===== src/rtl/irq_ctrl_pkg.sv =====
// rtl/irq_ctrl_pkg.sv - register map and shared constants for the interrupt controller
package irq_ctrl_pkg;

   localparam int NSRC_MAX      = 15;
   localparam int VEC_VALID_BIT = 15;

   // Register addresses, also consumed by the software header generator.
   typedef enum logic [1:0] {
      IRQ_PEND = 2'd0,
      IRQ_EN   = 2'd1,
      IRQ_VEC  = 2'd2,
      IRQ_MODE = 2'd3
   } irq_reg_e;

endpackage


===== src/rtl/irq_ctrl_if.sv =====
// rtl/irq_ctrl_if.sv - d16 slave bus bundle between syscon/CPU side and the interrupt controller
interface irq_ctrl_if;

   logic        i_cyc;
   logic        i_we;
   logic [1:0]  i_addr;
   logic [15:0] i_dat;
   logic [15:0] o_dat;

   modport master (
      output i_cyc, i_we, i_addr, i_dat,
      input  o_dat
   );

   modport slave (
      input  i_cyc, i_we, i_addr, i_dat,
      output o_dat
   );

endinterface


===== src/rtl/irq_sync.sv =====
// rtl/irq_sync.sv - two-flop request synchronizer with one extra stage for rise detection
module irq_sync #(
   parameter int NSRC = 8
) (
   input  logic            i_clk,
   input  logic            i_reset,
   input  logic [NSRC-1:0] i_irq,
   output logic [NSRC-1:0] s2,
   output logic [NSRC-1:0] rise
);

   logic [NSRC-1:0] s1;
   logic [NSRC-1:0] s3;

   always_ff @(posedge i_clk) begin
      if (!i_reset) begin
         s1 <= '0;
         s2 <= '0;
         s3 <= '0;
      end else begin
         s1 <= i_irq;
         s2 <= s1;
         s3 <= s2;
      end
   end

   // s3 clears with reset, so a request held high through reset rises again.
   assign rise = s2 & ~s3;

endmodule


===== src/rtl/irq_ctrl.sv =====
// rtl/irq_ctrl.sv - masked, fixed-priority interrupt controller driving the d16 CPU interrupt line
module irq_ctrl
   import irq_ctrl_pkg::*;
#(
   parameter int NSRC = 8
) (
   input  logic            i_clk,
   input  logic            i_reset,
   input  logic [NSRC-1:0] i_irq,
   irq_ctrl_if.slave       bus,
   output logic            o_int
);

   logic [NSRC-1:0] s2;
   logic [NSRC-1:0] rise;
   logic [NSRC-1:0] pend;
   logic [NSRC-1:0] en;
   logic [NSRC-1:0] mode;
   logic [NSRC-1:0] w1c;
   logic [NSRC-1:0] active;
   logic [NSRC-1:0] wr_data;
   logic            wr;
   irq_reg_e        addr;
   logic [15:0]     vec;
   logic            unused_dat_hi;

   // Lowest-numbered active source wins.
   function automatic logic [3:0] lowest_idx(input logic [NSRC-1:0] v);
      logic [3:0] idx;
      idx = '0;
      for (int i = NSRC - 1; i >= 0; i--) begin
         if (v[i]) idx = 4'(i);
      end
      return idx;
   endfunction

   irq_sync #(.NSRC(NSRC)) u_sync (
      .i_clk   (i_clk),
      .i_reset (i_reset),
      .i_irq   (i_irq),
      .s2      (s2),
      .rise    (rise)
   );

   assign addr          = irq_reg_e'(bus.i_addr);
   assign wr            = bus.i_cyc & bus.i_we;
   assign wr_data       = bus.i_dat[NSRC-1:0];
   assign unused_dat_hi = &{1'b0, bus.i_dat[15:NSRC]};
   assign w1c           = (wr && addr == IRQ_PEND) ? wr_data : '0;
   assign active        = pend & en;

   always_ff @(posedge i_clk) begin
      if (!i_reset) begin
         pend  <= '0;
         en    <= '0;
         mode  <= '0;
         o_int <= 1'b0;
      end else begin
         if (wr && addr == IRQ_EN)   en   <= wr_data;
         if (wr && addr == IRQ_MODE) mode <= wr_data;
         // Edge sources: a new rise beats a same-cycle clear. Level sources track s2.
         pend  <= (mode & (rise | (pend & ~w1c))) | (~mode & s2);
         o_int <= |active;
      end
   end

   always_comb begin
      vec                = '0;
      vec[VEC_VALID_BIT] = |active;
      vec[3:0]           = lowest_idx(active);
   end

   always_comb begin
      bus.o_dat = '0;
      if (bus.i_cyc) begin
         case (addr)
            IRQ_PEND: bus.o_dat = {{(16-NSRC){1'b0}}, pend};
            IRQ_EN:   bus.o_dat = {{(16-NSRC){1'b0}}, en};
            IRQ_VEC:  bus.o_dat = vec;
            IRQ_MODE: bus.o_dat = {{(16-NSRC){1'b0}}, mode};
            default:  bus.o_dat = '0;
         endcase
      end
   end

endmodule

===== src/flat_wrapper.sv =====
// flat-port wrapper written by rule: the top's interface ports become plain ports
module irq_ctrl_flat import irq_ctrl_pkg::*;
#(
   parameter int NSRC = 8
)
  (i_clk, i_reset, i_irq, o_int, bus_i_cyc, bus_i_we, bus_i_addr, bus_i_dat, bus_o_dat);
  irq_ctrl_if bus_i ();
  input  logic i_clk;
  input  logic i_reset;
  input  logic [NSRC-1:0] i_irq;
  output logic o_int;
  input wire logic [$bits(bus_i.i_cyc)-1:0] bus_i_cyc;
  input wire logic [$bits(bus_i.i_we)-1:0] bus_i_we;
  input wire logic [$bits(bus_i.i_addr)-1:0] bus_i_addr;
  input wire logic [$bits(bus_i.i_dat)-1:0] bus_i_dat;
  output wire logic [$bits(bus_i.o_dat)-1:0] bus_o_dat;
  assign bus_i.i_cyc = bus_i_cyc;
  assign bus_i.i_we = bus_i_we;
  assign bus_i.i_addr = bus_i_addr;
  assign bus_i.i_dat = bus_i_dat;
  assign bus_o_dat = bus_i.o_dat;
  irq_ctrl #(.NSRC(NSRC)) u_core (.i_clk(i_clk), .i_reset(i_reset), .i_irq(i_irq), .bus(bus_i), .o_int(o_int));
endmodule

===== config.mk =====
export PLATFORM = asap7
export DESIGN_NAME = irq_ctrl_flat
export DESIGN_NICKNAME = d
export VERILOG_FILES = /design/src/rtl/irq_ctrl_pkg.sv /design/src/rtl/irq_ctrl_if.sv /design/src/rtl/irq_sync.sv /design/src/rtl/irq_ctrl.sv /design/src/flat_wrapper.sv
export SDC_FILE = /design/constraint.sdc
export NUM_CORES = 1
export LEC_CHECK = 0
export BUFFER_PORTS_ARGS = -buffer_cell BUFx2_ASAP7_75t_R
export CAP_MARGIN = 20
export CELL_PAD_IN_SITES_DETAIL_PLACEMENT = 1
export CELL_PAD_IN_SITES_GLOBAL_PLACEMENT = 1
export CORE_MARGIN = 1.5
export CORE_UTILIZATION = 40
export CORNER = TC
export DETAILED_ROUTE_END_ITERATION = 12
export HOLD_SLACK_MARGIN = 15.0
export PLACE_DENSITY = 0.8
export SKIP_LAST_GASP = 1
export SLEW_MARGIN = 20
export SYNTH_ARGS = -nofsm -noshare
export SYNTH_HDL_FRONTEND = slang
export SYNTH_HIERARCHICAL = 1
export SYNTH_MINIMUM_KEEP_SIZE = 0
export SYNTH_SLANG_ARGS = --single-unit
export TNS_END_PERCENT = 100

===== constraint.sdc =====
# times in ps, capacitances in fF
create_clock -name i_clk -period 410 [get_ports i_clk]
set_clock_uncertainty 15 [all_clocks]
set_input_delay 20.5 -clock i_clk [delete_from_list [all_inputs] [get_ports i_clk]]
set_output_delay 20.5 -clock i_clk [all_outputs]
set_load 2 [all_outputs]

==> metrics, run 1 <==
Post-DP Area=35.8 µm²; Site Rows=33; Crit Path Max Fanout=4; Clock Root Buffer=BUFx2; core area=80.8 µm²; Total Nets Final=~370; Pwr Density=6240 nW/µm²; Slew @ Worst Pin=around 150 ps; Critical Path AT=259 ps; RSZ-0062 raised after global routing=false; H-tree Lvls=2; main flop type after synthesis=DFFHQNx1; DRT Pass-1 Iters=3; Adder-Cell Fraction of Synth Area=0%; outcome=finished clean; number of port buffers=31; diode count=0; min Tclk post-route=295 ps; CTS tree=done; main combinational cell family by area after synthesis=simple AND/OR/NAND/NOR gates; Synth cell types=27; max-slew headroom at the worst pin=52.1%; post-synthesis sequential area ratio=42.9%; Setup Fix Bufs, Post-CTS=0; register bit total from synthesis=49; TNS Setup=0 ps; final instance area=between 40 and 50 µm²; Routed Antenna Nets=0; die height=12.1 µm; DP HPWL=422 µm; gr usage total=5.36%; final hold vios=0; Setup Crit Path Kind=flip-flop to primary output; share of cells above drive strength 1=58.9%; commonest non-fill, non-tap cell in the layout=BUFx2; grt M3 use=a little over a tenth; Leakage Power=around 37 nW; number of global-route vias before repair=2,314; type of origin of the critical path=flip-flop; Initial Util=41.2%; CTS Buf Count=5; max-slew violation count=0; Synth Warn #=34; Remaining Overflow, GRT=0; leading cell types in the layout, fill and taps excluded=101 x BUFx2, 49 x DFFHQNx1, 46 x AND2x2, 21 x INVx1, 21 x OA211x2; Post-Place Cells=approximately 340; post-synthesis xor/xnor area fraction=0%; compound-gate portion of the synthesized area=between 20% and 30%; Ports=47; Avg WL per Cell=1.56 µm; crit share post-route=71.9%; worst skew pair latency=55 ps; Final Total Pwr=256 µW; final WL=635 µm; Final Worst Setup Slack=115 ps; Clock Tree Buf Depth=2; max cap viols=0; total number of vias=2,319; simple-gate share of the synthesized area=23.6%; final setup vio count=0; largest net degree at the start of global routing=50; post-place setup slack=153 ps; worst hold slack=approximately 20 ps; clock sink count=49; Clock transition at path regs=a little over 40 ps; Area Overhead vs Synth=23.2%; Hold WC Path Type=input port to flip-flop; Syn Area/Cell=approximately 0.13 µm²; post-CTS sizing=0; Layout Utilization=50.7%; DRC=0; Async SR Flop Fraction=0%; first-pass GRT wire length=1030 µm; GRT Max-Usage Layer=M2; peak supply drop=0.00144 V; DR iter-0 viols=82; Placer Congestion=approximately 0.52; Non-Filler Instances=407; drt via density=between 5 and 6; CP required=375 ps; Post-Synthesis Cell Area=about 33 µm²; GR Layer Usage M2=11.4%; die area=147 µm²; Worst setup EP type=primary output; M4 Use GR=1.87%; fill count=601; Die Width=~12 µm; Mapped Cells=251; Hold-fix buffers, CTS=64; Fmax=roughly 3400 MHz
## critical path, stage by stage (launching register included)
cell	delay, ps
DFFHQNx1	73
OA22x2	40
NAND2x1	19
AND4x1	32
AO21x1	17
BUFx2	21
## layout make-up
type                    count  area, µm²  share of cell area, %
repair buffers             95       6.93                   16.9
tie cells                   7      0.306                  0.747
inverters                  27       1.30                   3.17
multi-input cells         156       15.7                   38.3
well taps                  66       1.92                   4.70
clock buffers               7      0.554                   1.35
flip-flops and latches     49       14.3                   34.9
## synthesized netlist by cell type, types with 2 or more instances
cell / number / area [µm²]
OAI21x1: 5 / 0.583
NOR2x1: 8 / 0.700
OA22x2: 3 / 0.437
BUFx2: 10 / 0.729
DFFHQNx1: 49 / 14.3
AND3x1: 4 / 0.350
AO21x1: 9 / 0.787
NAND2x1: 20 / 1.75
OA21x2: 14 / 1.43
BUFx6f: 6 / 0.875
AND2x2: 46 / 4.02
INVx2: 5 / 0.292
OR2x2: 7 / 0.612
OA211x2: 21 / 2.45
INVx1: 21 / 0.919
OAI22x1: 7 / 1.02
AOI21x1: 5 / 0.583
OR3x1: 2 / 0.175
## report_power, final
| part | internal, mW | switching (mW) |
|---|---|---|
| sequential | 0.146 | 0.00458 |
| combinational | 0.0246 | 0.0189 |
| clock | 0.0193 | 0.0421 |
| total | 0.190 | 0.0656 |
## cell families (layout without fill, tap and decap cells)
kind of cell / after synthesis / after routing
AOI/OAI and AO/OA: 67 / 67
and+or+nand+nor: 89 / 89
other: 1 / 7
DFF: 49 / 49
buffers and inverters: 45 / 129
## metal layers
layer  vias to the layer above  part of all wire (%)  wire [µm]
M2                        1219                    40        257
M5                           0                   3.9         25
M7                           -                     0          0
M1                         989                     -          -
M6                           0                     0          0
M4                          25                   6.8         43
M3                          86                    49        309
## flip-flops by register name, summed over array words and instances, names as in the netlist
name	flops
u_core/u_sync/s3	8
u_core/u_sync/s1	8
u_core/pend	8
u_core/en	8
u_core/mode	8
u_core/u_sync/s2	8
u_core/o_int	1
## final timing paths
check	start	endpoint	slack (ps)	depth (start not counted)
setup / recovery	u_core/pend[6]	bus_o_dat[2]	115	5
setup reg to reg	u_core/pend[3]	u_core/o_int	221	4
hold / removal	i_reset	u_core/o_int	20	2
hold reg to reg	u_core/u_sync/s1[1]	u_core/u_sync/s2[1]	39	2
(Power assumes the default switching activity.)
==> inputs of run 2 (changes only) <==
- PLACE_DENSITY: 0.8 -> 0.83
- clock period: 410 -> 260 ps (I/O delays scaled with it)
==> metrics, run 2 (synthesis gave the netlist of run 1 again) <==
Avg WL per Cell=1.56 µm; Placer Congestion=around 0.51; clock sink count=approximately 50; Slew @ Worst Pin=151 ps; Area Overhead vs Synth=33.4%; highest metal used=M5; worst hold slack=roughly 17 ps; commonest non-fill, non-tap cell in the layout=BUFx2; Pwr Density=~9500 nW/µm²; DP HPWL=around 440 µm; CTS Buf Count=5; Clock Root Buffer=BUFx2; largest net degree at the start of global routing=50; final hold vios=0; min Tclk post-route=approximately 280 ps; total number of vias=2,478; TNS Setup=-80.0 ps; Final Total Pwr=420 µW; final instance area=about 44 µm²; diode count=0; type of origin of the critical path=flip-flop; max-slew headroom at the worst pin=52.8%; Fmax=around 3600 MHz; core area=80.8 µm²; Final Worst Setup Slack=-19.6 ps; H-tree Lvls=2; Remaining Overflow, GRT=0; share of cells above drive strength 1=62.9%; DR iter-0 viols=27; Hold WC Path Type=input port to flip-flop; peak supply drop=0.00343 V; number of port buffers=31; final WL=slightly below 700 µm; Layout Utilization=54.9%; critical-path cell list=NOR2x1 -> OR3x1 -> AOI221x1 -> OA31x2 -> BUFx6f; Ports=47; Max stage delay cell, worst path=DFFHQNx1; Post-DP Area=36.1 µm²; Clock Tree Buf Depth=2; number of global-route vias before repair=2,602; die area=147 µm²; outcome=finished with violations; Routed M4 length=45 µm; CP required=232 ps; DRT Pass-1 Iters=2; max-slew violation count=0; worst skew pair latency=roughly 57 ps; DRC=0; gr usage total=5.79%; leading cell types in the layout, fill and taps excluded=102 x BUFx2, 49 x DFFHQNx1, 46 x AND2x2, 24 x BUFx3; drt via density=5.62; Worst setup EP type=primary output; Leakage Power=43.6 nW; first-pass GRT wire length=between 1000 and 1500 µm; Non-Filler Instances=441; WL M3=346 µm; die height=12.1 µm; Clock transition at path regs=51 ps; M2 WL=273 µm; Routed Antenna Nets=0; Site Rows=33; post-place setup slack=38.4 ps; Setup Crit Path Kind=flip-flop to primary output; Die Width=12.1 µm; CTS tree=done; Total Nets Final=approximately 400; failing checks=negative setup slack; max cap viols=0; Crit Path Max Fanout=4; crit share post-route=108%; Post-Place Cells=340; CP peak stage delay=73 ps; Initial Util=41.2%; RSZ-0062 raised after global routing=true; final setup vio count=8; Critical Path AT=252 ps
## run 2: cell types whose count changed in the layout (fill, tap and decap cells not counted)
cell,before,now
INVx3,0,2
BUFx2,101,102
BUFx4f,1,0
BUFx6f,0,7
INVx6,0,1
NAND2x1,20,19
NAND2x2,1,2
BUFx3,0,24
## run 2: critical path: cells and delay by family (launching register included)
family	cells	cell delay [ps]
flip-flops	1	73
AND/OR/NAND/NOR	2	48
buffers and inverters	1	17
AO/OA/AOI/OAI	2	54
## run 2: worst paths after layout
path              slack, ps           startpoint                   to  depth (start not counted)
setup / recovery        -20         u_core/en[6]         bus_o_dat[0]                          5
hold / removal           17         bus_i_dat[7]         u_core/en[7]                          5
setup reg to reg         68       u_core/pend[5]       u_core/pend[5]                          6
hold reg to reg          37  u_core/u_sync/s1[7]  u_core/u_sync/s2[7]                          2
## run 2: repair_timing
action                                  in CTS  in global routing
resized for setup                           14                  3
hold buffers                                74                  1
pin swaps                                    7                  8
setup buffers                               16                  2
endpoints found under the setup margin       9                  9
hold endpoints to repair                    41                  1
## run 2: cell type report
| type | instances | area (µm²) |
|---|---|---|
| clock inverter | 3 | 0.262 |
| timing repair buffer | 128 | 10.2 |
| inverter | 27 | 1.30 |
| tap | 66 | 1.92 |
| multi-input combinational | 156 | 15.7 |
| tie | 7 | 0.306 |
| clock buffer | 5 | 0.365 |
| fill | 615 | 36.5 |
| sequential | 49 | 14.3 |
## run 2: power by group
part	internal, mW	switching, mW	leakage, nW
Sequential	0.230	0.00646	10.9
Clock	0.0261	0.0775	0.648
Combinational	0.0467	0.0331	32.1
Total	0.303	0.117	43.6
## run 2: routing by layer
layer / up-vias / track usage (%)
M7: - / 0
M6: 0 / 0
M5: 0 / 1.68
M4: 22 / 2.03
M3: 91 / 12.5
M2: 1309 / 11.8
M1: 1056 / -
==> inputs of run 3 (changes only) <==
- CORE_MARGIN: 1.5 -> 2
- MAX_ROUTING_LAYER: default -> M5
==> metrics, run 3 (synthesis gave the netlist of run 1 again) <==
Initial Util=around two fifths; Remaining Overflow, GRT=0; Placer Congestion=0.574; failing checks=negative setup slack; core area=80.4 µm²; CTS tree=done; min Tclk post-route=279 ps; crit share post-route=107%; die area=172 µm²; Total Nets Final=404; DRT Pass-1 Iters=2; clock power share=27.4%; DP HPWL=441 µm; gr usage total=6.96%; share of cells above drive strength 1=62.9%; number of port buffers=31; fill count=a little over 600; Routed Antenna Nets=0; number of global-route vias before repair=around 2,600; largest net degree at the start of global routing=50; Slew @ Worst Pin=160 ps; Area Overhead vs Synth=33.9%; type of origin of the critical path=flip-flop; Reg power frac=between 50% and 60%; outcome=finished with violations; Clock Tree Buf Depth=2; Worst setup EP type=primary output; area of the multi-input gates=~16 µm²; peak supply drop=0.00268 V; post-place setup slack=about 36 ps; Avg WL per Cell=between 1.5 and 2 µm; max cap viols=0; Layout Utilization=55.4%; Ports=between 40 and 50; Site Rows=33; commonest non-fill, non-tap cell in the layout=BUFx2; clock sink count=49; Setup Crit Path Kind=flip-flop to primary output; Crit Path Max Fanout=4; Die Width=13.1 µm; final setup vio count=8; max-slew headroom at the worst pin=50.0%; worst skew pair latency=slightly below 60 ps; Comb pwr share=between 10% and 20%; CP required=approximately 230 ps; Register Area=around 14 µm²; leading cell types in the layout, fill and taps excluded=102 x BUFx2, 49 x DFFHQNx1, 46 x AND2x2, 24 x BUFx3; RSZ-0062 raised after global routing=true; Critical Path AT=251 ps; Psw=114 µW; die height=13.1 µm; Pwr Density=9800 nW/µm²; Clock transition at path regs=45 ps; max-slew violation count=0; Clock Root Buffer=BUFx2; Hold WC Path Type=input port to flip-flop; CTS Buf Count=5; DRC=0; DR iter-0 viols=54; final hold vios=0; Leakage Power=44.0 nW; first-pass GRT wire length=1230 µm; diode count=0; H-tree Lvls=2; Final Worst Setup Slack=-18.6 ps; drt via density=5.86; total number of vias=2,586; switching part of the total=26.2%; Fmax=roughly 3600 MHz; internal power=322 µW; final WL=743 µm
[run 3: stage by stage]
step           std cells  instance area, µm²  hold slack [ps]  setup TNS, ps  total power, mW
2_1_floorplan        257                33.5             4.05              0            0.292
3_3_place_gp         339                36.0             20.6              0            0.301
3_5_place_dp         339                36.0             20.8              0            0.302
4_1_cts              440                44.4             15.4          -79.4            0.437
5_1_grt              441                44.5             15.7           -171            0.448
6_report             441                44.5             18.2          -83.8            0.437
[run 3: repair_timing]
action                                 CTS  global route
pin swaps                                9             4
gates resized for setup                 15             2
hold buffers                            75             0
setup endpoints to repair                9             9
endpoints found under the hold margin   43             0
cloned                                   0             0
setup buffers                           18             1
[run 3: layout make-up]
class	instances	area share [%]
tie	7	0.687
tap	66	4.32
timing repair buffer	128	22.9
clock buffer	7	1.54
inverter	27	2.91
multi-input combinational	156	35.4
clock inverter	1	0.229
sequential	49	32.1
[run 3: worst max-delay path: stages, from the launching register on]
cell      delay (ps)
DFFHQNx1          72
NOR2x1            17
OR3x1             33
AOI221x1          22
OA31x2            32
BUFx6f            17
[run 3: final timing paths]
path	end	start	cells after the start	slack, ps
setup / recovery	bus_o_dat[0]	u_core/en[6]	5	-19
hold / removal	u_core/u_sync/s1[5]	i_irq[5]	6	18
setup reg to reg	u_core/pend[6]	u_core/pend[6]	5	70
hold reg to reg	u_core/u_sync/s2[1]	u_core/u_sync/s1[1]	2	41
[run 3: metal layers]
layer / routed length, µm / part of all wire (%) / track usage (%) / up-vias
M7: 0 / 0 / - / -
M6: 0 / 0 / - / 0
M5: 32 / 4.3 / 1.87 / 0
M4: 52 / 7.0 / 2.09 / 31
M3: 378 / 51 / 11.5 / 101
M2: 279 / 38 / 10.4 / 1398
M1: - / - / - / 1056
[run 3: power by group through the flow]
| stage | clock (mW) | sequential (mW) | combinational, mW |
|---|---|---|---|
| after floorplan | 0 | 0.247 | 0.0454 |
| after global placement | 0 | 0.248 | 0.0531 |
| after detailed placement | 0 | 0.248 | 0.0539 |
| after CTS | 0.121 | 0.237 | 0.0788 |
| after global routing | 0.126 | 0.237 | 0.0845 |
| final | 0.120 | 0.237 | 0.0803 |
